===== src/rtl/csi_tx_packet_framer_if.sv =====
// Request, payload and output byte-stream signals of the CSI-2 TX packet framer.
// The master drives requests/payload and consumes bytes; the slave is the framer.
interface csi_tx_packet_framer_if;
    logic        req_valid;
    logic        req_ready;
    logic [5:0]  req_dt;
    logic [1:0]  req_vc;
    logic [15:0] req_wc;
    logic        din_valid;
    logic        din_ready;
    logic [7:0]  din_data;
    logic        dout_valid;
    logic        dout_ready;
    logic [7:0]  dout_data;
    logic        dout_sop;
    logic        dout_eop;

    modport master (
        output req_valid, req_dt, req_vc, req_wc,
        output din_valid, din_data, dout_ready,
        input  req_ready, din_ready,
        input  dout_valid, dout_data, dout_sop, dout_eop
    );

    modport slave (
        input  req_valid, req_dt, req_vc, req_wc,
        input  din_valid, din_data, dout_ready,
        output req_ready, din_ready,
        output dout_valid, dout_data, dout_sop, dout_eop
    );
endinterface


===== src/rtl/csi_tx_packet_framer.sv =====
// CSI-2 TX packet framer: header + ECC, payload pass-through, CRC-16 footer.
// Define CSI_TX_CRC_EN to compute the footer CRC; otherwise the footer is 0x0000.
module csi_tx_packet_framer (
    input  logic                         clk,
    input  logic                         rst_n,
    csi_tx_packet_framer_if.slave        bus,
    output logic                         busy
);

    typedef enum logic [1:0] {
        S_IDLE    = 2'd0,
        S_HDR     = 2'd1,
        S_PAYLOAD = 2'd2,
        S_CRC     = 2'd3
    } state_t;

    state_t      state_q, state_d;
    logic [5:0]  dt_q, dt_d;
    logic [1:0]  vc_q, vc_d;
    logic [15:0] wc_q, wc_d;
    logic [1:0]  hdr_idx_q, hdr_idx_d;
    logic [15:0] cnt_q, cnt_d;
    logic        crc_idx_q, crc_idx_d;
    logic        last_q, last_d;
    logic        dout_valid_q, dout_valid_d;
    logic [7:0]  dout_data_q, dout_data_d;
    logic        dout_sop_q, dout_sop_d;
    logic        dout_eop_q, dout_eop_d;

    logic        adv;
    logic        is_short;
    logic [23:0] hdr_word;
    logic [7:0]  ecc;
    logic [7:0]  hdr_byte;
    logic [15:0] footer;

`ifdef CSI_TX_CRC_EN
    logic [15:0] crc_q, crc_d;

    function automatic logic [15:0] crc16_byte(input logic [15:0] crc_in, input logic [7:0] data);
        logic [15:0] c;
        c = crc_in;
        for (int i = 0; i < 8; i++) begin
            if (c[0] ^ data[i]) c = (c >> 1) ^ 16'h8408;
            else                c = c >> 1;
        end
        return c;
    endfunction

    assign footer = crc_q;
`else
    assign footer = 16'h0000;
`endif

    assign adv      = !dout_valid_q || bus.dout_ready;
    assign is_short = (dt_q[5:4] == 2'b00);
    assign hdr_word = {wc_q, vc_q, dt_q};

    // Each mask selects the header bits feeding one ECC parity bit.
    assign ecc = {2'b00,
                  ^(hdr_word & 24'hEFFC00),
                  ^(hdr_word & 24'hDF03F0),
                  ^(hdr_word & 24'hB8E38E),
                  ^(hdr_word & 24'h749A6D),
                  ^(hdr_word & 24'hF2555B),
                  ^(hdr_word & 24'hF12CB7)};

    always_comb begin
        case (hdr_idx_q)
            2'd0:    hdr_byte = {vc_q, dt_q};
            2'd1:    hdr_byte = wc_q[7:0];
            2'd2:    hdr_byte = wc_q[15:8];
            default: hdr_byte = ecc;
        endcase
    end

    assign bus.req_ready  = (state_q == S_IDLE);
    assign bus.din_ready  = (state_q == S_PAYLOAD) && adv;
    assign bus.dout_valid = dout_valid_q;
    assign bus.dout_data  = dout_data_q;
    assign bus.dout_sop   = dout_sop_q;
    assign bus.dout_eop   = dout_eop_q;
    assign busy           = (state_q != S_IDLE);

    always_comb begin
        state_d      = state_q;
        dt_d         = dt_q;
        vc_d         = vc_q;
        wc_d         = wc_q;
        hdr_idx_d    = hdr_idx_q;
        cnt_d        = cnt_q;
        crc_idx_d    = crc_idx_q;
        last_d       = last_q;
        dout_valid_d = dout_valid_q;
        dout_data_d  = dout_data_q;
        dout_sop_d   = dout_sop_q;
        dout_eop_d   = dout_eop_q;
`ifdef CSI_TX_CRC_EN
        crc_d        = crc_q;
`endif
        // Output slot drains to empty unless a byte is loaded below.
        if (adv) dout_valid_d = 1'b0;

        case (state_q)
            S_IDLE: begin
                last_d = 1'b0;
                if (bus.req_valid) begin
                    dt_d    = bus.req_dt;
                    vc_d    = bus.req_vc;
                    wc_d    = bus.req_wc;
                    state_d = S_HDR;
`ifdef CSI_TX_CRC_EN
                    crc_d   = 16'hFFFF;
`endif
                    // Byte 0 needs no ECC, so it goes straight out when the slot is free.
                    if (adv) begin
                        dout_valid_d = 1'b1;
                        dout_data_d  = {bus.req_vc, bus.req_dt};
                        dout_sop_d   = 1'b1;
                        dout_eop_d   = 1'b0;
                        hdr_idx_d    = 2'd1;
                    end else begin
                        hdr_idx_d    = 2'd0;
                    end
                end
            end
            S_HDR: begin
                if (last_q) begin
                    state_d = S_IDLE;
                    last_d  = 1'b0;
                end else if (adv) begin
                    dout_valid_d = 1'b1;
                    dout_data_d  = hdr_byte;
                    dout_sop_d   = (hdr_idx_q == 2'd0);
                    dout_eop_d   = is_short && (hdr_idx_q == 2'd3);
                    hdr_idx_d    = hdr_idx_q + 2'd1;
                    if (hdr_idx_q == 2'd3) begin
                        if (is_short) begin
                            last_d = 1'b1;
                        end else if (wc_q == 16'd0) begin
                            state_d   = S_CRC;
                            crc_idx_d = 1'b0;
                        end else begin
                            state_d = S_PAYLOAD;
                            cnt_d   = wc_q;
                        end
                    end
                end
            end
            S_PAYLOAD: begin
                if (bus.din_valid && adv) begin
                    dout_valid_d = 1'b1;
                    dout_data_d  = bus.din_data;
                    dout_sop_d   = 1'b0;
                    dout_eop_d   = 1'b0;
                    cnt_d        = cnt_q - 16'd1;
`ifdef CSI_TX_CRC_EN
                    crc_d        = crc16_byte(crc_q, bus.din_data);
`endif
                    if (cnt_q == 16'd1) begin
                        state_d   = S_CRC;
                        crc_idx_d = 1'b0;
                    end
                end
            end
            S_CRC: begin
                if (last_q) begin
                    state_d = S_IDLE;
                    last_d  = 1'b0;
                end else if (adv) begin
                    dout_valid_d = 1'b1;
                    dout_sop_d   = 1'b0;
                    if (!crc_idx_q) begin
                        dout_data_d = footer[7:0];
                        dout_eop_d  = 1'b0;
                        crc_idx_d   = 1'b1;
                    end else begin
                        dout_data_d = footer[15:8];
                        dout_eop_d  = 1'b1;
                        last_d      = 1'b1;
                    end
                end
            end
            default: state_d = S_IDLE;
        endcase
    end

    always_ff @(posedge clk or negedge rst_n) begin
        if (!rst_n) begin
            state_q      <= S_IDLE;
            dt_q         <= '0;
            vc_q         <= '0;
            wc_q         <= '0;
            hdr_idx_q    <= '0;
            cnt_q        <= '0;
            crc_idx_q    <= 1'b0;
            last_q       <= 1'b0;
            dout_valid_q <= 1'b0;
            dout_data_q  <= '0;
            dout_sop_q   <= 1'b0;
            dout_eop_q   <= 1'b0;
`ifdef CSI_TX_CRC_EN
            crc_q        <= 16'hFFFF;
`endif
        end else begin
            state_q      <= state_d;
            dt_q         <= dt_d;
            vc_q         <= vc_d;
            wc_q         <= wc_d;
            hdr_idx_q    <= hdr_idx_d;
            cnt_q        <= cnt_d;
            crc_idx_q    <= crc_idx_d;
            last_q       <= last_d;
            dout_valid_q <= dout_valid_d;
            dout_data_q  <= dout_data_d;
            dout_sop_q   <= dout_sop_d;
            dout_eop_q   <= dout_eop_d;
`ifdef CSI_TX_CRC_EN
            crc_q        <= crc_d;
`endif
        end
    end

endmodule


===== src/flat_wrapper.sv =====
// flat-port wrapper written by rule: the top's interface ports become plain ports
module csi_tx_packet_framer_flat 
  (clk, rst_n, busy, bus_req_valid, bus_req_dt, bus_req_vc, bus_req_wc, bus_din_valid, bus_din_data, bus_dout_ready, bus_req_ready, bus_din_ready, bus_dout_valid, bus_dout_data, bus_dout_sop, bus_dout_eop);
  csi_tx_packet_framer_if bus_i ();
  input  logic clk;
  input  logic rst_n;
  output logic busy;
  input wire logic [$bits(bus_i.req_valid)-1:0] bus_req_valid;
  input wire logic [$bits(bus_i.req_dt)-1:0] bus_req_dt;
  input wire logic [$bits(bus_i.req_vc)-1:0] bus_req_vc;
  input wire logic [$bits(bus_i.req_wc)-1:0] bus_req_wc;
  input wire logic [$bits(bus_i.din_valid)-1:0] bus_din_valid;
  input wire logic [$bits(bus_i.din_data)-1:0] bus_din_data;
  input wire logic [$bits(bus_i.dout_ready)-1:0] bus_dout_ready;
  output wire logic [$bits(bus_i.req_ready)-1:0] bus_req_ready;
  output wire logic [$bits(bus_i.din_ready)-1:0] bus_din_ready;
  output wire logic [$bits(bus_i.dout_valid)-1:0] bus_dout_valid;
  output wire logic [$bits(bus_i.dout_data)-1:0] bus_dout_data;
  output wire logic [$bits(bus_i.dout_sop)-1:0] bus_dout_sop;
  output wire logic [$bits(bus_i.dout_eop)-1:0] bus_dout_eop;
  assign bus_i.req_valid = bus_req_valid;
  assign bus_i.req_dt = bus_req_dt;
  assign bus_i.req_vc = bus_req_vc;
  assign bus_i.req_wc = bus_req_wc;
  assign bus_i.din_valid = bus_din_valid;
  assign bus_i.din_data = bus_din_data;
  assign bus_i.dout_ready = bus_dout_ready;
  assign bus_req_ready = bus_i.req_ready;
  assign bus_din_ready = bus_i.din_ready;
  assign bus_dout_valid = bus_i.dout_valid;
  assign bus_dout_data = bus_i.dout_data;
  assign bus_dout_sop = bus_i.dout_sop;
  assign bus_dout_eop = bus_i.dout_eop;
  csi_tx_packet_framer u_core (.clk(clk), .rst_n(rst_n), .bus(bus_i), .busy(busy));
endmodule

===== config.mk =====
export PLATFORM = asap7
export DESIGN_NAME = csi_tx_packet_framer_flat
export DESIGN_NICKNAME = d
export VERILOG_FILES = /design/src/rtl/csi_tx_packet_framer_if.sv /design/src/rtl/csi_tx_packet_framer.sv /design/src/flat_wrapper.sv
export SDC_FILE = /design/constraint.sdc
export NUM_CORES = 1
export LEC_CHECK = 0
export ABC_CLOCK_PERIOD_IN_PS = 370
export BUFFER_PORTS_ARGS = -buffer_cell BUFx2_ASAP7_75t_R
export CAP_MARGIN = 20
export CORE_MARGIN = 3
export CORE_UTILIZATION = 40
export CORNER = BC
export CTS_CLUSTER_DIAMETER = 5
export DETAILED_ROUTE_END_ITERATION = 10
export GPL_ROUTABILITY_DRIVEN = 0
export PLACE_DENSITY = 0.61
export SLEW_MARGIN = 40
export SYNTH_ARGS = -nofsm -noshare
export SYNTH_HDL_FRONTEND = slang
export SYNTH_SLANG_ARGS = --single-unit

===== constraint.sdc =====
# times in ps, capacitances in fF
create_clock -name clk -period 370 [get_ports clk]
set_input_delay 18.5 -clock clk [delete_from_list [all_inputs] [get_ports clk]]
set_output_delay 18.5 -clock clk [all_outputs]
set_load 1 [all_outputs]

===== asap7_excerpts/config.mk =====
# Some lines of asap7/config.mk
# A value set with ?= is a default, which the design's own settings replace.
export DONT_USE_CELLS          = *x1p*_ASAP7* *xp*_ASAP7*
export DONT_USE_CELLS          += SDF* ICG*
export IO_PLACER_H             ?= M4
export IO_PLACER_V             ?= M5
export PLACE_DENSITY ?= 0.60
export MIN_ROUTING_LAYER       ?= M2
export MIN_CLK_ROUTING_LAYER   ?= M4
export MAX_ROUTING_LAYER       ?= M7

===== asap7_excerpts/tech.lef =====
# Some lines of asap7/lef/asap7_tech_1x_201209.lef
LAYER M1
  TYPE ROUTING ;
  DIRECTION VERTICAL ;
  PITCH 0.036 ;
  WIDTH 0.018 ;
END M1
LAYER M2
  TYPE ROUTING ;
  DIRECTION HORIZONTAL ;
  WIDTH 0.018 ;
  PITCH 0.045 0.036 ;
END M2
LAYER M3
  TYPE ROUTING ;
  DIRECTION VERTICAL ;
  PITCH 0.036 ;
  WIDTH 0.018 ;
END M3
LAYER M4
  TYPE ROUTING ;
  DIRECTION HORIZONTAL ;
  PITCH 0.048 ;
  WIDTH 0.024 ;
END M4
LAYER M5
  TYPE ROUTING ;
  DIRECTION VERTICAL ;
  PITCH 0.048 ;
  WIDTH 0.024 ;
END M5
LAYER M6
  TYPE ROUTING ;
  DIRECTION HORIZONTAL ;
  PITCH 0.064 ;
  WIDTH 0.032 ;
END M6
LAYER M7
  TYPE ROUTING ;
  DIRECTION VERTICAL ;
  PITCH 0.064 ;
  WIDTH 0.032 ;
  TYPE ROUTING ;
  DIRECTION VERTICAL ;
END M7
# Some lines of asap7/lef/asap7sc7p5t_28_R_1x_220121a.lef
SITE asap7sc7p5t
  CLASS CORE ;
  SIZE 0.054 BY 0.270 ;
END asap7sc7p5t

===== asap7_excerpts/setRC.tcl =====
# Some lines of asap7/setRC.tcl
# Resistance in kohm and capacitance in fF, per um of wire. Final timing uses extracted values instead.
set_layer_rc -layer M2 -resistance 4.62311E-02 -capacitance 1.84542E-01
set_layer_rc -layer M3 -resistance 3.63251E-02 -capacitance 1.53955E-01
set_layer_rc -layer M4 -resistance 2.03083E-02 -capacitance 1.89434E-01
set_layer_rc -layer M5 -resistance 1.93005E-02 -capacitance 1.71593E-01
set_layer_rc -layer M6 -resistance 1.18619E-02 -capacitance 1.76146E-01
set_layer_rc -layer M7 -resistance 1.25311E-02 -capacitance 1.47030E-01
set_wire_rc -signal -resistance 3.23151E-02 -capacitance 1.73323E-01
set_wire_rc -clock -resistance 5.13971E-02 -capacitance 1.44549E-01

===== asap7_excerpts/cells.lib =====
/* Parts of the Liberty data used for synthesis and timing (excerpt, values as in the source).
   Cells: for some kinds of gate, the type with the most instances after synthesis (run 1). Some
   cells of the worst setup path after layout (run 1) are included. Some of that path's arcs have
   their delay table, with only the index points near the path's slews and loads. Of an arc's
   conditions, only those that set its delay on the path are kept. Further tables are examples, with
   their first few index points only. All files have the units and conditions of the first.
   Everything else is left out. */
/* asap7/lib/NLDM/asap7sc7p5t_AO_RVT_FF_nldm_211120.lib.gz */
library (asap7sc7p5t_AO_RVT_FF_nldm_211120) {
  delay_model : table_lookup;
  capacitive_load_unit (1,ff);
  leakage_power_unit : "1pW";
  time_unit : "1ps";
  voltage_unit : "1V";
  input_threshold_pct_fall : 50;
  input_threshold_pct_rise : 50;
  nom_temperature : 0;
  nom_voltage : 0.77;
  output_threshold_pct_fall : 50;
  output_threshold_pct_rise : 50;
  slew_lower_threshold_pct_fall : 10;
  slew_lower_threshold_pct_rise : 10;
  slew_upper_threshold_pct_fall : 90;
  slew_upper_threshold_pct_rise : 90;
  operating_conditions (PVT_0P77V_0C) {
    process : 1;
    temperature : 0;
    voltage : 0.77;
  }
  lu_table_template (delay_template_7x7_x1) {
    variable_1 : input_net_transition;
    variable_2 : total_output_net_capacitance;
  }
  cell (AO21x1_ASAP7_75t_R) {
    area : 0.08748;
    leakage_power () {
      value : 82.0151;
    }
    pin (Y) {
      direction : output;
      function : "(A1 * A2) + (B)";
      max_capacitance : 46.08;
    }
    pin (A1) {
      direction : input;
      capacitance : 0.620008;
    }
    pin (A2) {
      direction : input;
      capacitance : 0.634173;
    }
    pin (B) {
      direction : input;
      capacitance : 0.634463;
    }
  }
  cell (AOI211x1_ASAP7_75t_R) {
    area : 0.17496;
    pin (Y) {
      direction : output;
      function : "(!A1 * !B * !C) + (!A2 * !B * !C)";
      max_capacitance : 46.08;
      timing () {
        related_pin : "A2";
        timing_sense : negative_unate;
        timing_type : combinational;
        cell_rise (delay_template_7x7_x1) {
          index_1 ("20, 40");
          index_2 ("0.72, 1.44, 2.88, 5.76");
          values ( \
            "11.7207, 14.8588, 20.5633, 31.5111", \
            "13.521, 17.0448, 23.4006, 34.9345" \
          );
        }
      }
    }
    pin (A1) {
      direction : input;
      capacitance : 0.91577;
    }
    pin (A2) {
      direction : input;
      capacitance : 0.997;
    }
    pin (B) {
      direction : input;
      capacitance : 0.975073;
    }
    pin (C) {
      direction : input;
      capacitance : 1.05968;
    }
  }
}
/* asap7/lib/NLDM/asap7sc7p5t_OA_RVT_FF_nldm_211120.lib.gz */
library (asap7sc7p5t_OA_RVT_FF_nldm_211120) {
  lu_table_template (delay_template_7x7_x1) {
    variable_1 : input_net_transition;
    variable_2 : total_output_net_capacitance;
  }
  cell (OAI22x1_ASAP7_75t_R) {
    area : 0.1458;
    pin (Y) {
      direction : output;
      function : "(!A1 * !A2) + (!B1 * !B2)";
      max_capacitance : 46.08;
      timing () {
        related_pin : "B1";
        timing_sense : negative_unate;
        timing_type : combinational;
        when : "(A1 * A2 * !B2)";
        cell_rise (delay_template_7x7_x1) {
          index_1 ("5, 10");
          index_2 ("0.72, 1.44");
          values ( \
            "9.0792, 10.9483", \
            "10.254, 12.1332" \
          );
        }
      }
    }
    pin (A1) {
      direction : input;
      capacitance : 1.19764;
    }
    pin (A2) {
      direction : input;
      capacitance : 1.33519;
    }
    pin (B1) {
      direction : input;
      capacitance : 1.10439;
    }
    pin (B2) {
      direction : input;
      capacitance : 1.24926;
    }
  }
}
/* asap7/lib/NLDM/asap7sc7p5t_SIMPLE_RVT_FF_nldm_211120.lib.gz */
library (asap7sc7p5t_SIMPLE_RVT_FF_nldm_250407) {
  lu_table_template (delay_template_7x7) {
    variable_1 : input_net_transition;
    variable_2 : total_output_net_capacitance;
  }
  cell (AND2x4_ASAP7_75t_R) {
    area : 0.1458;
    pin (Y) {
      direction : output;
      function : "(A * B)";
      max_capacitance : 184.32;
      timing () {
        related_pin : "B";
        timing_sense : positive_unate;
        timing_type : combinational;
        cell_fall (delay_template_7x7) {
          index_1 ("40, 80");
          index_2 ("23.04, 46.08, 92.16");
          values ( \
            "36.151, 49.6807, 76.5876", \
            "43.1891, 56.745, 83.6354" \
          );
        }
      }
    }
    pin (A) {
      direction : input;
      capacitance : 1.12829;
    }
    pin (B) {
      direction : input;
      capacitance : 1.0873;
    }
  }
  cell (NOR2x1_ASAP7_75t_R) {
    area : 0.08748;
    pin (Y) {
      direction : output;
      function : "(!A * !B)";
      max_capacitance : 46.08;
      timing () {
        related_pin : "A";
        timing_sense : negative_unate;
        timing_type : combinational;
        cell_fall (delay_template_7x7) {
          index_1 ("80, 160");
          index_2 ("1.44, 2.88, 5.76, 11.52");
          values ( \
            "21.9238, 28.4973, 39.1519, 55.9191", \
            "28.8276, 37.3514, 51.4132, 73.4674" \
          );
        }
      }
    }
    pin (A) {
      direction : input;
      capacitance : 1.08944;
    }
    pin (B) {
      direction : input;
      capacitance : 1.10419;
    }
  }
  cell (XNOR2x2_ASAP7_75t_R) {
    area : 0.16038;
    cell_leakage_power : 154.365;
    leakage_power () {
      value : 154.365;
    }
    pin (Y) {
      direction : output;
      function : "(A * B) + (!A * !B)";
      max_capacitance : 92.16;
    }
    pin (A) {
      direction : input;
      capacitance : 1.08224;
    }
    pin (B) {
      direction : input;
      capacitance : 1.01434;
    }
  }
}
/* asap7/lib/NLDM/asap7sc7p5t_SEQ_RVT_FF_nldm_220123.lib */
library (asap7sc7p5t_SEQ_RVT_FF_nldm_220123) {
  lu_table_template (delay_template_7x7) {
    variable_1 : input_net_transition;
    variable_2 : total_output_net_capacitance;
  }
  power_lut_template (passive_power_template_7x1) {
    variable_1 : input_transition_time;
  }
  cell (DFFASRHQNx1_ASAP7_75t_R) {
    area : 0.37908;
    leakage_power () {
      value : 190.671;
    }
    pin (QN) {
      direction : output;
      function : "IQN";
      max_capacitance : 46.08;
      timing () {
        related_pin : "CLK";
        timing_sense : non_unate;
        timing_type : rising_edge;
        cell_rise (delay_template_7x7) {
          index_1 ("10, 20");
          index_2 ("11.52, 23.04, 46.08");
          values ( \
            "74.0094, 104.727, 165.441", \
            "76.7139, 107.432, 168.159" \
          );
        }
      }
    }
    pin (CLK) {
      direction : input;
      capacitance : 0.503152;
      internal_power () {
        when : "(!D * !RESETN * !SETN * !QN)";
        rise_power (passive_power_template_7x1) {
          index_1 ("5, 10, 20");
          values ( \
            "0.3345, 0.32966, 0.324972" \
          );
        }
      }
    }
    pin (D) {
      direction : input;
      capacitance : 0.623429;
    }
    pin (RESETN) {
      direction : input;
      capacitance : 0.802909;
    }
    pin (SETN) {
      direction : input;
      capacitance : 1.16446;
    }
    ff (IQN,IQNN) {
      clear : "!SETN";
      clocked_on : "CLK";
      next_state : "!D";
      preset : "!RESETN";
    }
  }
}

* Use of the excerpt's cells after synthesis (run 1)
Instances and area:
- AO21x1 | number 63, area 5.511 um2
- DFFASRHQNx1 | number 57, area 21.608 um2
- XNOR2x2 | number 40, area 6.415 um2
- NOR2x1 | number 31, area 2.712 um2
- OAI22x1 | number 5, area 0.729 um2
- AOI211x1 | number 1, area 0.175 um2
- AND2x4 | number 1, area 0.146 um2
- other types (29) | number 234, area 22.337 um2
- all cells | number 432, area 59.632 um2

* Slew, load and delay along the final worst setup path (run 1)
Loads are pin plus wire capacitance. Wire resistance can move a delay away from a plain table lookup.
Start of the path: path type register to register, launch clock arrival 46.9 ps
Arcs:
- DFFASRHQNx1 | arc CLK -> QN, edges rise -> rise, input wire delay 0.0 ps, input slew 15.1 ps, fanout 16, load 12.63 fF, arc delay 77.6 ps, arrival at the output 124.5 ps
- NOR2x1 | arc A -> Y, edges rise -> fall, input wire delay 0.7 ps, input slew 85.6 ps, fanout 4, load 3.48 fF, arc delay 31.3 ps, arrival at the output 156.5 ps
- AOI211x1 | arc A2 -> Y, edges fall -> rise, input wire delay 0.2 ps, input slew 37.5 ps, fanout 2, load 2.06 fF, arc delay 19.4 ps, arrival at the output 176.1 ps
- NOR2x1 | arc B -> Y, edges rise -> fall, input wire delay 0.3 ps, input slew 38.8 ps, fanout 6, load 6.25 fF, arc delay 28.9 ps, arrival at the output 205.2 ps
- AND2x4 | arc B -> Y, edges fall -> fall, input wire delay 1.1 ps, input slew 42.8 ps, fanout 23, load 25.57 fF, arc delay 36.0 ps, arrival at the output 242.3 ps
- OA21x2 | arc B -> Y, edges fall -> fall, input wire delay 4.0 ps, input slew 40.4 ps, fanout 1, load 1.14 fF, arc delay 21.3 ps, arrival at the output 267.7 ps
- OAI22x1 | arc B1 -> Y, edges fall -> rise, input wire delay 0.0 ps, input slew 8.5 ps, fanout 1, load 0.84 fF, arc delay 10.2 ps, arrival at the output 277.9 ps
End of the path: arrival time 278.0 ps, required time 402.1 ps, setup slack 124.1 ps

==> run_summary.xml, run 1 <==
<?xml version="1.0" encoding="UTF-8"?>
<metrics>
  <group name="pwr">
    <metric name="irDropWorstVdd" unit="µV">1880</metric>
    <metric name="cell_internal_pwr" unit="µW">406</metric>
    <metric name="share_comb_of_total_power" unit="%">21.2</metric>
    <metric name="p_sw_share" unit="%">28.8</metric>
    <metric name="p_seq_share" unit="%">42.1</metric>
    <metric name="static-leakage-power" unit="µW">0.0438</metric>
    <metric name="clockPowerShare" unit="%">36.7</metric>
    <metric name="p_sw" unit="µW">164</metric>
    <metric name="pwr_density_cell" unit="nW/µm²">7860</metric>
  </group>
  <group name="detailed_routing">
    <metric name="drt-initial-drc-count" unit="">149</metric>
    <metric name="drt_wl_total" unit="mm">1.43</metric>
    <metric name="detail-route-antenna-nets" unit="">0</metric>
    <metric name="via_per_inst" unit="">6.80</metric>
    <metric name="detail_route.wl_per_cell" unit="µm">2.13</metric>
    <metric name="num_vias" unit="">4574</metric>
    <metric name="route.detailed.drc" unit="">0</metric>
    <metric name="detail_route.first_pass.iterations" unit="">4</metric>
  </group>
  <group name="floorplan">
    <metric name="ios" unit="">51</metric>
    <metric name="core-area" unit="µm²">144</metric>
    <metric name="initial_core_utilization" unit="%">41.3</metric>
    <metric name="die-area" unit="µm²">332</metric>
    <metric name="die_y" unit="µm">18.2</metric>
    <metric name="fp.dieW" unit="µm">18.2</metric>
    <metric name="row_count" unit="">44</metric>
  </group>
  <group name="placement">
    <metric name="port_buffers" unit="">50</metric>
    <metric name="place.detailed.hpwl" unit="mm">1.08</metric>
    <metric name="place_inst" unit="">606</metric>
  </group>
  <group name="clock_tree">
    <metric name="ctsHtreeMaxLevel" unit="">3</metric>
    <metric name="cts_setup_buffers" unit="">0</metric>
    <metric name="cts_tree" unit="">built</metric>
    <metric name="cts_sink_count" unit="">57</metric>
    <metric name="cts_buffers" unit="">9</metric>
    <metric name="cts_root_buf" unit="">BUFx4</metric>
    <metric name="post_cts_resized" unit="">0</metric>
    <metric name="clk_transition_reported_paths" unit="ps">15</metric>
    <metric name="clkLatencyLatePin" unit="ps">47</metric>
    <metric name="cts-root-to-sink-buffers" unit="">2</metric>
  </group>
  <group name="sta">
    <metric name="max_slew.worst_pin.slew" unit="ps">94.6</metric>
    <metric name="final_min_period_over_clock_period" unit="%">66.5</metric>
    <metric name="final-max-slew-violation-count" unit="">0</metric>
    <metric name="setup-tns-final" unit="ps">0</metric>
    <metric name="timing.final.hold_violations" unit="">0</metric>
    <metric name="finalSetupViolations" unit="">0</metric>
    <metric name="max-slew-margin-rel" unit="%">70.4</metric>
    <metric name="max_clock_freq" unit="GHz">4.07</metric>
    <metric name="clock_tree_skew_after_final_layout" unit="ps">3.14</metric>
    <metric name="grt_setup_unrepaired" unit="">no</metric>
    <metric name="fin_crit" unit="ps">246</metric>
  </group>
  <group name="synthesis">
    <metric name="synth_top_area_share" unit="%">36.2</metric>
    <metric name="synth.ff_latch_count" unit="">57</metric>
    <metric name="syn-mean-instance-area" unit="µm²">0.138</metric>
    <metric name="post-synth-top-area-cell" unit="">DFFASRHQNx1</metric>
    <metric name="postSynth.asyncResetShare" unit="%">100</metric>
    <metric name="syn-cell-area" unit="µm²">59.6</metric>
    <metric name="ys.warnings.count" unit="">1</metric>
    <metric name="synth_ff_type" unit="">DFFASRHQNx1</metric>
    <metric name="syn-instance-count" unit="">432</metric>
    <metric name="ys_top_cells_by_area" unit="">DFFASRHQNx1 36%, XNOR2x2 11%, AO21x1 9.2%</metric>
    <metric name="post_synth_num_cell_types" unit="">36</metric>
    <metric name="yosysSeqAreaShare" unit="%">36.2</metric>
  </group>
  <group name="worst_setup_path">
    <metric name="worst-r2r-setup-slack" unit="ps">124</metric>
    <metric name="category_of_the_worst_setup_path_launch_point" unit="">register</metric>
    <metric name="ff2ff_path_depth" unit="">6</metric>
    <metric name="worstSetupEndpointType" unit="">register</metric>
    <metric name="timing.critical_path.required" unit="ps">402</metric>
    <metric name="r2r-start" unit="">u_core.hdr_idx_q[1]</metric>
    <metric name="worstSetupPathType" unit="">register to register</metric>
    <metric name="crit-reg2reg-capture" unit="">u_core.cnt_q[9]</metric>
    <metric name="path_max_fanout" unit="">23</metric>
    <metric name="critical_path_arrival" unit="ps">278</metric>
  </group>
  <group name="worst_hold_path">
    <metric name="hold_path_startpoint" unit="">bus_req_wc[7]</metric>
    <metric name="classification_of_the_worst_slack_hold_path" unit="">input pin to register</metric>
    <metric name="hold_end" unit="">u_core.wc_q[7]</metric>
    <metric name="worst_hold_path.num_cells" unit="">5</metric>
  </group>
  <group name="layout">
    <metric name="instances_no_fill" unit="">673</metric>
    <metric name="area_growth_syn_to_layout" unit="%">21.7</metric>
    <metric name="multi_input_area" unit="µm²">34.0</metric>
    <metric name="seq_area" unit="µm²">21.6</metric>
    <metric name="num-nets-final" unit="">618</metric>
    <metric name="final.fill_count" unit="">760</metric>
    <metric name="antenna_cell_count" unit="">0</metric>
    <metric name="drive_gt1_share" unit="%">37.9</metric>
  </group>
  <group name="grt">
    <metric name="first_global_vias" unit="">4087</metric>
    <metric name="grt_util_all_layers" unit="%">5.24</metric>
    <metric name="grt_max_degree" unit="">58</metric>
    <metric name="grt_overflow_total" unit="">0</metric>
    <metric name="grt_pass1_wl" unit="mm">2.18</metric>
  </group>
  <group name="outcome">
    <metric name="outcome" unit="">finished clean</metric>
  </group>
  <group name="run">
    <metric name="timing.max_cap.violations" unit="">0</metric>
  </group>
</metrics>
[layout by cell type, fill, tap and decap left out, types with 8 or more instances in the layout]
cell type    synthesis  layout
AND2x2              17      17
AND3x1              22      22
AND4x1               8       8
AO21x1              63      63
AOI21x1             18      18
BUFx2               18     101
BUFx4                0       9
DFFASRHQNx1         57      57
INVx1               37      37
NAND2x1             19      19
NOR2x1              31      31
OA211x2             16      16
OA21x2              14      14
OR3x1                9       9
TIEHIx1              1      57
XNOR2x2             40      40
[worst max-delay path by stage]
stage,slack (ps),start,endpoint,cells after the start
finish,124,u_core.hdr_idx_q[1],u_core.cnt_q[9],6
global route,114,u_core.hdr_idx_q[1],u_core.cnt_q[9],6
CTS,125,u_core.hdr_idx_q[1],u_core.cnt_q[9],6
detailed placement,129,u_core.hdr_idx_q[1],u_core.cnt_q[6],6
global placement,132,u_core.hdr_idx_q[1],u_core.cnt_q[9],6
floorplan,166,u_core.wc_q[15],u_core.cnt_q[6],7
[through the flow]
step | total power (µW) | hold WS (ps) | area, µm² | utilization [%] | setup slack (ps)
floorplan | 326 | 1.60 | 62.1 | - | 166
global placement | 351 | 33.3 | 66.5 | 46.1 | 132
detailed placement | 353 | 33.4 | 66.5 | 46.1 | 129
CTS | 571 | 1.54 | 71.8 | 49.7 | 125
global route | 589 | 2.20 | 72.6 | 50.3 | 114
finish | 570 | 3.07 | 72.6 | 50.3 | 124
[synth_stat cells, drive strengths merged (2+ instances only)]
master and instances:
OA21 14, BUF 26, XNOR2 47, AO21 65, OA211 16, XOR2 3
OR2 4, NAND2 20, AND3 22, AND2 18, DFFASRHQN 57, OR4 2
AOI21 18, AND4 8, AO22 4, NOR2 31, AO32 6, OR3 9
AO221 3, AOI22 4, INV 37, OAI22 5, OAI21 7, AND5 2
[cell families after synthesis]
kind of cell,Yosys count,synth area share [%]
xor+xnor,50,13.6
simple gates,117,17.8
other cells,1,0.0733
buf+inv,63,6.72
flops,57,36.2
compound gates,144,25.5
[per-layer routing]
metal  routed length (µm)  vias to the layer above  track usage (%)
M7                      0                        -                0
M2                    577                     2565             12.2
M4                    159                       32             2.34
M1                      -                     1716                -
M3                    627                      261             8.99
M6                      0                        0                0
M5                     70                        0             2.23
[flip-flops by register name (all words and copies together) (netlist names)]
name / flops
u_core.wc_q: 16
u_core.bus.dout_valid: 1
u_core.dt_q: 6
u_core.bus.dout_eop: 1
u_core.hdr_idx_q: 2
u_core.vc_q: 2
u_core.state_q: 2
u_core.cnt_q: 16
u_core.bus.dout_sop: 1
u_core.last_q: 1
u_core.bus.dout_data: 8
u_core.crc_idx_q: 1
[power by group through the flow]
| stage | combinational [µW] | clock [µW] | sequential [µW] |
|---|---|---|---|
| after global routing | 128 | 220 | 241 |
| after CTS | 118 | 212 | 241 |
| after global placement | 106 | 0 | 246 |
| after floorplan | 83.7 | 0 | 242 |
| final | 121 | 209 | 240 |
| after detailed placement | 107 | 0 | 246 |
[area by class of cell]
cell class,instances,share of cell area (%)
clock buffer,14,2.49
inverter,37,2.23
sequential,57,29.8
tap,88,3.54
timing repair buffer,108,11.6
clock inverter,1,0.100
multi-input combinational,311,46.8
tie,57,3.44
[worst max-delay path, stage by stage, from the launching register on]
cell,delay [ps]
DFFASRHQNx1,78
NOR2x1,31
AOI211x1,19
NOR2x1,29
AND2x4,36
OA21x2,21
OAI22x1,10
[repair_timing]
action / CTS / global route
setup endpoints to repair: 0 / 0
hold buffers: 47 / 3
endpoints found under the hold margin: 24 / 15
Note: power is estimated with default switching activity, not from simulation.
==> run 2: changes to the inputs <==
--- a/config.mk
+++ b/config.mk
@@ -5,7 +5,7 @@
 export SDC_FILE = /design/constraint.sdc
 export NUM_CORES = 1
 export LEC_CHECK = 0
-export ABC_CLOCK_PERIOD_IN_PS = 370
+export ABC_CLOCK_PERIOD_IN_PS = 250
 export BUFFER_PORTS_ARGS = -buffer_cell BUFx2_ASAP7_75t_R
 export CAP_MARGIN = 20
 export CORE_MARGIN = 3
==> constraint.sdc (replaced) <==
# times in ps, capacitances in fF
create_clock -name clk -period 250 [get_ports clk]
set_input_delay 12.5 -clock clk [delete_from_list [all_inputs] [get_ports clk]]
set_output_delay 12.5 -clock clk [all_outputs]
set_load 1 [all_outputs]
==> run_summary.xml, run 2 (synthesized netlist as in run 1, its figures left out) <==
<?xml version="1.0" encoding="UTF-8"?>
<metrics>
  <group name="floorplan">
    <metric name="initial_core_utilization" unit="%">41.3</metric>
    <metric name="row_count" unit="">44</metric>
    <metric name="die_y" unit="µm">18.2</metric>
    <metric name="ios" unit="">51</metric>
    <metric name="die-area" unit="µm²">332</metric>
    <metric name="core-area" unit="µm²">144</metric>
    <metric name="fp.dieW" unit="µm">18.2</metric>
  </group>
  <group name="sta">
    <metric name="max-slew-margin-rel" unit="%">70.2</metric>
    <metric name="grt_setup_unrepaired" unit="">no</metric>
    <metric name="max_slew.worst_pin.slew" unit="ps">95.5</metric>
    <metric name="final-max-slew-violation-count" unit="">0</metric>
    <metric name="clock_tree_skew_after_final_layout" unit="ps">3.23</metric>
    <metric name="fin_crit" unit="ps">235</metric>
    <metric name="final_min_period_over_clock_period" unit="%">93.8</metric>
    <metric name="timing.final.hold_violations" unit="">0</metric>
    <metric name="setup-tns-final" unit="ps">0</metric>
    <metric name="max_clock_freq" unit="GHz">4.26</metric>
    <metric name="finalSetupViolations" unit="">0</metric>
  </group>
  <group name="detailed_routing">
    <metric name="detail-route-antenna-nets" unit="">0</metric>
    <metric name="route.detailed.drc" unit="">0</metric>
    <metric name="detail_route.first_pass.iterations" unit="">4</metric>
    <metric name="drt_wl_total" unit="mm">1.44</metric>
    <metric name="via_per_inst" unit="">6.67</metric>
    <metric name="drt-initial-drc-count" unit="">173</metric>
    <metric name="num_vias" unit="">4560</metric>
    <metric name="detail_route.wl_per_cell" unit="µm">2.11</metric>
  </group>
  <group name="worst_setup_path">
    <metric name="worstSetupPathType" unit="">register to register</metric>
    <metric name="cp_top_delay_family" unit="">simple AND/OR/NAND/NOR gates</metric>
    <metric name="critical_path_cell_count" unit="">6</metric>
    <metric name="timing.critical_path.required" unit="ps">281</metric>
    <metric name="worst_path_max_delay_cell" unit="">DFFASRHQNx1</metric>
    <metric name="critical_path_arrival" unit="ps">266</metric>
    <metric name="crit_path_max_incr_delay" unit="ps">60</metric>
    <metric name="crit-reg2reg-capture" unit="">u_core.cnt_q[6]</metric>
    <metric name="worstSetupEndpointType" unit="">register</metric>
    <metric name="category_of_the_worst_setup_path_launch_point" unit="">register</metric>
    <metric name="r2r-start" unit="">u_core.state_q[1]</metric>
    <metric name="critical_path.n_buffers_inverters" unit="">1</metric>
    <metric name="ff2ff_path_depth" unit="">6</metric>
    <metric name="critical_path.cell_chain" unit="">INVx1 &gt; AOI211x1 &gt; NOR2x1 &gt; AND2x4 &gt; OA21x2 &gt; OAI22x1</metric>
    <metric name="path_max_fanout" unit="">23</metric>
    <metric name="worst-r2r-setup-slack" unit="ps">15</metric>
  </group>
  <group name="clock_tree">
    <metric name="postCtsHoldBufs" unit="">58</metric>
    <metric name="ctsHtreeMaxLevel" unit="">3</metric>
    <metric name="cts_root_buf" unit="">BUFx4</metric>
    <metric name="cts_buffers" unit="">9</metric>
    <metric name="cts_setup_buffers" unit="">0</metric>
    <metric name="cts-root-to-sink-buffers" unit="">2</metric>
    <metric name="cts_sink_count" unit="">57</metric>
    <metric name="clk_transition_reported_paths" unit="ps">15</metric>
    <metric name="clkLatencyLatePin" unit="ps">46</metric>
    <metric name="post_cts_resized" unit="">0</metric>
    <metric name="cts_tree" unit="">built</metric>
  </group>
  <group name="layout">
    <metric name="num-nets-final" unit="">632</metric>
    <metric name="drive_gt1_share" unit="%">39.1</metric>
    <metric name="final_core_utilization" unit="%">50.6</metric>
    <metric name="mostFrequentLayoutCell" unit="">BUFx2</metric>
    <metric name="area_growth_syn_to_layout" unit="%">22.4</metric>
    <metric name="antenna_cell_count" unit="">0</metric>
    <metric name="commonest_cells_after_routing_fill_and_taps_aside" unit="">109 x BUFx2, 63 x AO21x1, 57 x DFFASRHQNx1, 57 x TIEHIx1, 40 x XNOR2x2</metric>
    <metric name="final.fill_count" unit="">740</metric>
    <metric name="layout.cell_area.non_filler" unit="µm²">73.0</metric>
    <metric name="instances_no_fill" unit="">684</metric>
  </group>
  <group name="worst_hold_path">
    <metric name="hold_end" unit="">u_core.wc_q[10]</metric>
    <metric name="worst_hold_path.num_cells" unit="">4</metric>
    <metric name="hold_path_startpoint" unit="">bus_req_wc[10]</metric>
    <metric name="classification_of_the_worst_slack_hold_path" unit="">input pin to register</metric>
  </group>
  <group name="pwr">
    <metric name="total_power" unit="µW">801</metric>
    <metric name="p_seq_share" unit="%">44.2</metric>
    <metric name="share_comb_of_total_power" unit="%">22.4</metric>
    <metric name="p_sw" unit="µW">235</metric>
    <metric name="clockPowerShare" unit="%">33.4</metric>
    <metric name="static-leakage-power" unit="µW">0.0446</metric>
    <metric name="irDropWorstVdd" unit="µV">2940</metric>
    <metric name="pwr_density_cell" unit="nW/µm²">11000</metric>
    <metric name="p_sw_share" unit="%">29.3</metric>
    <metric name="cell_internal_pwr" unit="µW">567</metric>
  </group>
  <group name="placement">
    <metric name="place_inst" unit="">613</metric>
    <metric name="placed_cell_area" unit="µm²">67.2</metric>
    <metric name="port_buffers" unit="">50</metric>
    <metric name="place.detailed.hpwl" unit="mm">1.09</metric>
  </group>
  <group name="grt">
    <metric name="grt_util_all_layers" unit="%">5.33</metric>
    <metric name="grt_overflow_total" unit="">0</metric>
    <metric name="grt_pass1_wl" unit="mm">2.24</metric>
    <metric name="grt_max_degree" unit="">35</metric>
    <metric name="first_global_vias" unit="">4159</metric>
  </group>
  <group name="run">
    <metric name="timing.max_cap.violations" unit="">0</metric>
  </group>
  <group name="outcome">
    <metric name="outcome" unit="">finished clean</metric>
  </group>
</metrics>
run 2: cell count changes in the layout (fill, tap and decap cells not counted), sizes merged:
cell,change
INV,-1
BUF,+12
run 2: power groups by stage:
stage / Clock, µW / Combinational [µW] / Sequential, µW
4_1_cts: 270 / 179 / 355
3_3_place_gp: 0 / 160 / 362
3_5_place_dp: 0 / 162 / 362
6_report: 268 / 179 / 354
2_1_floorplan: 0 / 124 / 358
5_1_grt: 281 / 190 / 357
run 2: layout make-up:
cell class	count	area (µm²)	share of cell area [%]
Clock buffer	12	1.50	2.06
Inverter	37	1.62	2.22
Multi-Input combinational cell	311	34.0	46.5
Sequential cell	57	21.6	29.6
Tap cell	88	2.57	3.51
Tie cell	57	2.49	3.41
Timing Repair Buffer	122	9.26	12.7
run 2: worst max-delay path by stage:
stage / slack (ps) / endpoint / start
after floorplan: 46 / u_core.cnt_q[6] / u_core.wc_q[15]
after global placement: 25 / u_core.cnt_q[9] / u_core.wc_q[15]
after detailed placement: 23 / u_core.cnt_q[6] / u_core.wc_q[15]
after CTS: 21 / u_core.cnt_q[1] / u_core.state_q[1]
after global routing: 9 / u_core.cnt_q[6] / u_core.state_q[1]
final: 15 / u_core.cnt_q[6] / u_core.state_q[1]
run 2: metrics by stage:
stage,setup slack (ps),hold WS [ps]
floorplan,45.6,-4.40
CTS,21.1,0.0886
global route,8.79,0.0623
finish,15.4,2.22
detailed placement,22.7,27.6
global placement,25.5,27.3
run 2: worst min-delay path, stage by stage:
cell and delay, ps:
BUFx2 10, BUFx2 12, BUFx2 12, AO21x1 14
run 2: layer usage:
metal / global-route usage [%] / wire length [µm]
M2: 12.8 / 590
M3: 9.33 / 631
M4: 1.71 / 155
M5: 2.29 / 63
M6: 0 / 0
M7: 0 / 0
==> run 3: changes to the inputs <==
--- a/config.mk
+++ b/config.mk
@@ -6,7 +6,7 @@
 export NUM_CORES = 1
 export LEC_CHECK = 0
 export ABC_CLOCK_PERIOD_IN_PS = 250
-export BUFFER_PORTS_ARGS = -buffer_cell BUFx2_ASAP7_75t_R
+export BUFFER_PORTS_ARGS = -buffer_cell BUFx4_ASAP7_75t_R
 export CAP_MARGIN = 20
 export CORE_MARGIN = 3
 export CORE_UTILIZATION = 40
@@ -15,6 +15,7 @@
 export DETAILED_ROUTE_END_ITERATION = 10
 export GPL_ROUTABILITY_DRIVEN = 0
 export PLACE_DENSITY = 0.61
+export SETUP_SLACK_MARGIN = 40.0
 export SLEW_MARGIN = 40
 export SYNTH_ARGS = -nofsm -noshare
 export SYNTH_HDL_FRONTEND = slang
==> run_summary.xml, run 3 (synthesized netlist as in run 1, its figures left out) <==
<?xml version="1.0" encoding="UTF-8"?>
<metrics>
  <group name="outcome">
    <metric name="outcome" unit="">finished clean</metric>
  </group>
  <group name="grt">
    <metric name="first_global_vias" unit="">4309</metric>
    <metric name="grt_max_degree" unit="">40</metric>
    <metric name="grt_overflow_total" unit="">0</metric>
    <metric name="grt_pass1_wl" unit="mm">2.34</metric>
    <metric name="grt_util_all_layers" unit="%">5.66</metric>
  </group>
  <group name="sta">
    <metric name="worst_hold_slack" unit="ps">3.91</metric>
    <metric name="final-max-slew-violation-count" unit="">0</metric>
    <metric name="setup-tns-final" unit="ps">0</metric>
    <metric name="max_slew.worst_pin.slew" unit="ps">116</metric>
    <metric name="max-slew-margin-rel" unit="%">63.8</metric>
    <metric name="postLayoutSetupSlackWorst" unit="ps">32.1</metric>
    <metric name="final_min_period_over_clock_period" unit="%">87.2</metric>
    <metric name="timing.final.hold_violations" unit="">0</metric>
    <metric name="clock_tree_skew_after_final_layout" unit="ps">2.57</metric>
    <metric name="grt_setup_unrepaired" unit="">yes</metric>
    <metric name="finalSetupViolations" unit="">0</metric>
    <metric name="max_clock_freq" unit="GHz">4.59</metric>
    <metric name="fin_crit" unit="ps">218</metric>
  </group>
  <group name="detailed_routing">
    <metric name="drt-initial-drc-count" unit="">121</metric>
    <metric name="detail_route.wl_per_cell" unit="µm">2.13</metric>
    <metric name="drt_wl_total" unit="mm">1.53</metric>
    <metric name="via_per_inst" unit="">6.60</metric>
    <metric name="route.detailed.drc" unit="">0</metric>
    <metric name="wire_length_on_m2" unit="µm">573</metric>
    <metric name="m3RoutedLength" unit="µm">715</metric>
    <metric name="detail_route.first_pass.iterations" unit="">4</metric>
    <metric name="num_vias" unit="">4748</metric>
    <metric name="detail-route-antenna-nets" unit="">0</metric>
    <metric name="route.m4.wl" unit="µm">180</metric>
  </group>
  <group name="pwr">
    <metric name="static-leakage-power" unit="µW">0.0511</metric>
    <metric name="irDropWorstVdd" unit="µV">3740</metric>
    <metric name="pwr_density_cell" unit="nW/µm²">11400</metric>
  </group>
  <group name="clock_tree">
    <metric name="cts_buffers" unit="">9</metric>
    <metric name="cts-root-to-sink-buffers" unit="">2</metric>
    <metric name="ctsHtreeMaxLevel" unit="">3</metric>
    <metric name="cts_root_buf" unit="">BUFx4</metric>
    <metric name="clkLatencyLatePin" unit="ps">47</metric>
    <metric name="clk_transition_reported_paths" unit="ps">15</metric>
    <metric name="cts_tree" unit="">built</metric>
    <metric name="cts_sink_count" unit="">57</metric>
  </group>
  <group name="placement">
    <metric name="place.detailed.hpwl" unit="mm">1.10</metric>
    <metric name="dpl_worst_slack" unit="ps">28.0</metric>
    <metric name="port_buffers" unit="">50</metric>
  </group>
  <group name="worst_setup_path">
    <metric name="critical_path_arrival" unit="ps">251</metric>
    <metric name="worstSetupEndpointType" unit="">register</metric>
    <metric name="category_of_the_worst_setup_path_launch_point" unit="">register</metric>
    <metric name="path_max_fanout" unit="">5</metric>
    <metric name="worstSetupPathType" unit="">register to register</metric>
    <metric name="timing.critical_path.required" unit="ps">283</metric>
    <metric name="worst-r2r-setup-slack" unit="ps">32</metric>
  </group>
  <group name="floorplan">
    <metric name="fp.dieW" unit="µm">18.2</metric>
    <metric name="core-area" unit="µm²">144</metric>
    <metric name="row_count" unit="">44</metric>
    <metric name="ios" unit="">51</metric>
    <metric name="die-area" unit="µm²">332</metric>
    <metric name="die_y" unit="µm">18.2</metric>
    <metric name="initial_core_utilization" unit="%">41.3</metric>
  </group>
  <group name="layout">
    <metric name="antenna_cell_count" unit="">0</metric>
    <metric name="num-nets-final" unit="">664</metric>
    <metric name="final_core_utilization" unit="%">54.2</metric>
    <metric name="commonest_cells_after_routing_fill_and_taps_aside" unit="">63 x AO21x1, 59 x BUFx4, 57 x DFFASRHQNx1, 57 x TIEHIx1, 52 x BUFx2</metric>
    <metric name="drive_gt1_share" unit="%">43.1</metric>
    <metric name="area_growth_syn_to_layout" unit="%">31.3</metric>
    <metric name="mostFrequentLayoutCell" unit="">AO21x1</metric>
  </group>
  <group name="worst_hold_path">
    <metric name="classification_of_the_worst_slack_hold_path" unit="">input pin to register</metric>
  </group>
  <group name="run">
    <metric name="timing.max_cap.violations" unit="">0</metric>
  </group>
</metrics>
run 3: cell types whose count changed in the layout (fill, tap and decap cells not counted), sizes merged:
cell  before  now
BUF      134  167
AND2      18   20
run 3: power by group:
part | switching, µW | internal [µW]
clock | 129 | 215
sequential | 29.4 | 325
combinational | 87.8 | 108
run 3: worst max-delay path: stages, from the launching register on:
cell	delay, ps
DFFASRHQNx1	53
BUFx3	20
XOR2x2	23
XNOR2x2	25
XNOR2x2	24
XNOR2x2	25
OA211x2	23
AOI21x1	9
run 3: timing repair:
action,in CTS,in global routing
pin swaps,4,15
endpoints found under the hold margin,81,6
setup endpoints to repair,21,20
gates resized for setup,4,3
setup buffers,29,10
hold buffers,50,1
cloned,2,0
run 3: routing by layer:
metal | part of all wire, % | GRT usage (%) | vias to the layer above
M7 | 0 | 0 | -
M6 | 0 | 0 | 0
M5 | 3.9 | 1.95 | 0
M4 | 12 | 2.55 | 41
M3 | 47 | 10.6 | 286
M2 | 38 | 12.6 | 2610
M1 | - | - | 1811
run 3: worst paths after layout:
kind,from,to,cells after the start
max,u_core.wc_q[15],u_core.bus.dout_data[4],7
min,bus_req_wc[7],u_core.wc_q[7],5
max reg2reg,u_core.wc_q[15],u_core.bus.dout_data[4],7
min reg2reg,u_core.bus.dout_eop,u_core.bus.dout_eop,1
max in group asynchronous,rst_n,u_core.wc_q[3],5
min in group asynchronous,rst_n,u_core.bus.dout_data[3],4
run 3: cell type report:
| type | count | area [µm²] |
|---|---|---|
| fill | 751 | 66.1 |
| multi-input combinational | 313 | 34.4 |
| sequential | 57 | 21.6 |
| timing repair buffer | 152 | 13.5 |
| tap | 88 | 2.57 |
| tie | 57 | 2.49 |
| clock buffer | 15 | 2.10 |
| inverter | 37 | 1.65 |
run 3: stage by stage:
step                cell area [µm²]  cells  power (µW)
global placement               68.5    612         534
detailed placement             68.5    612         535
global route                   78.3    719         922
floorplan                      62.1    488         482
finish                         78.3    719         895
CTS                            77.3    708         897
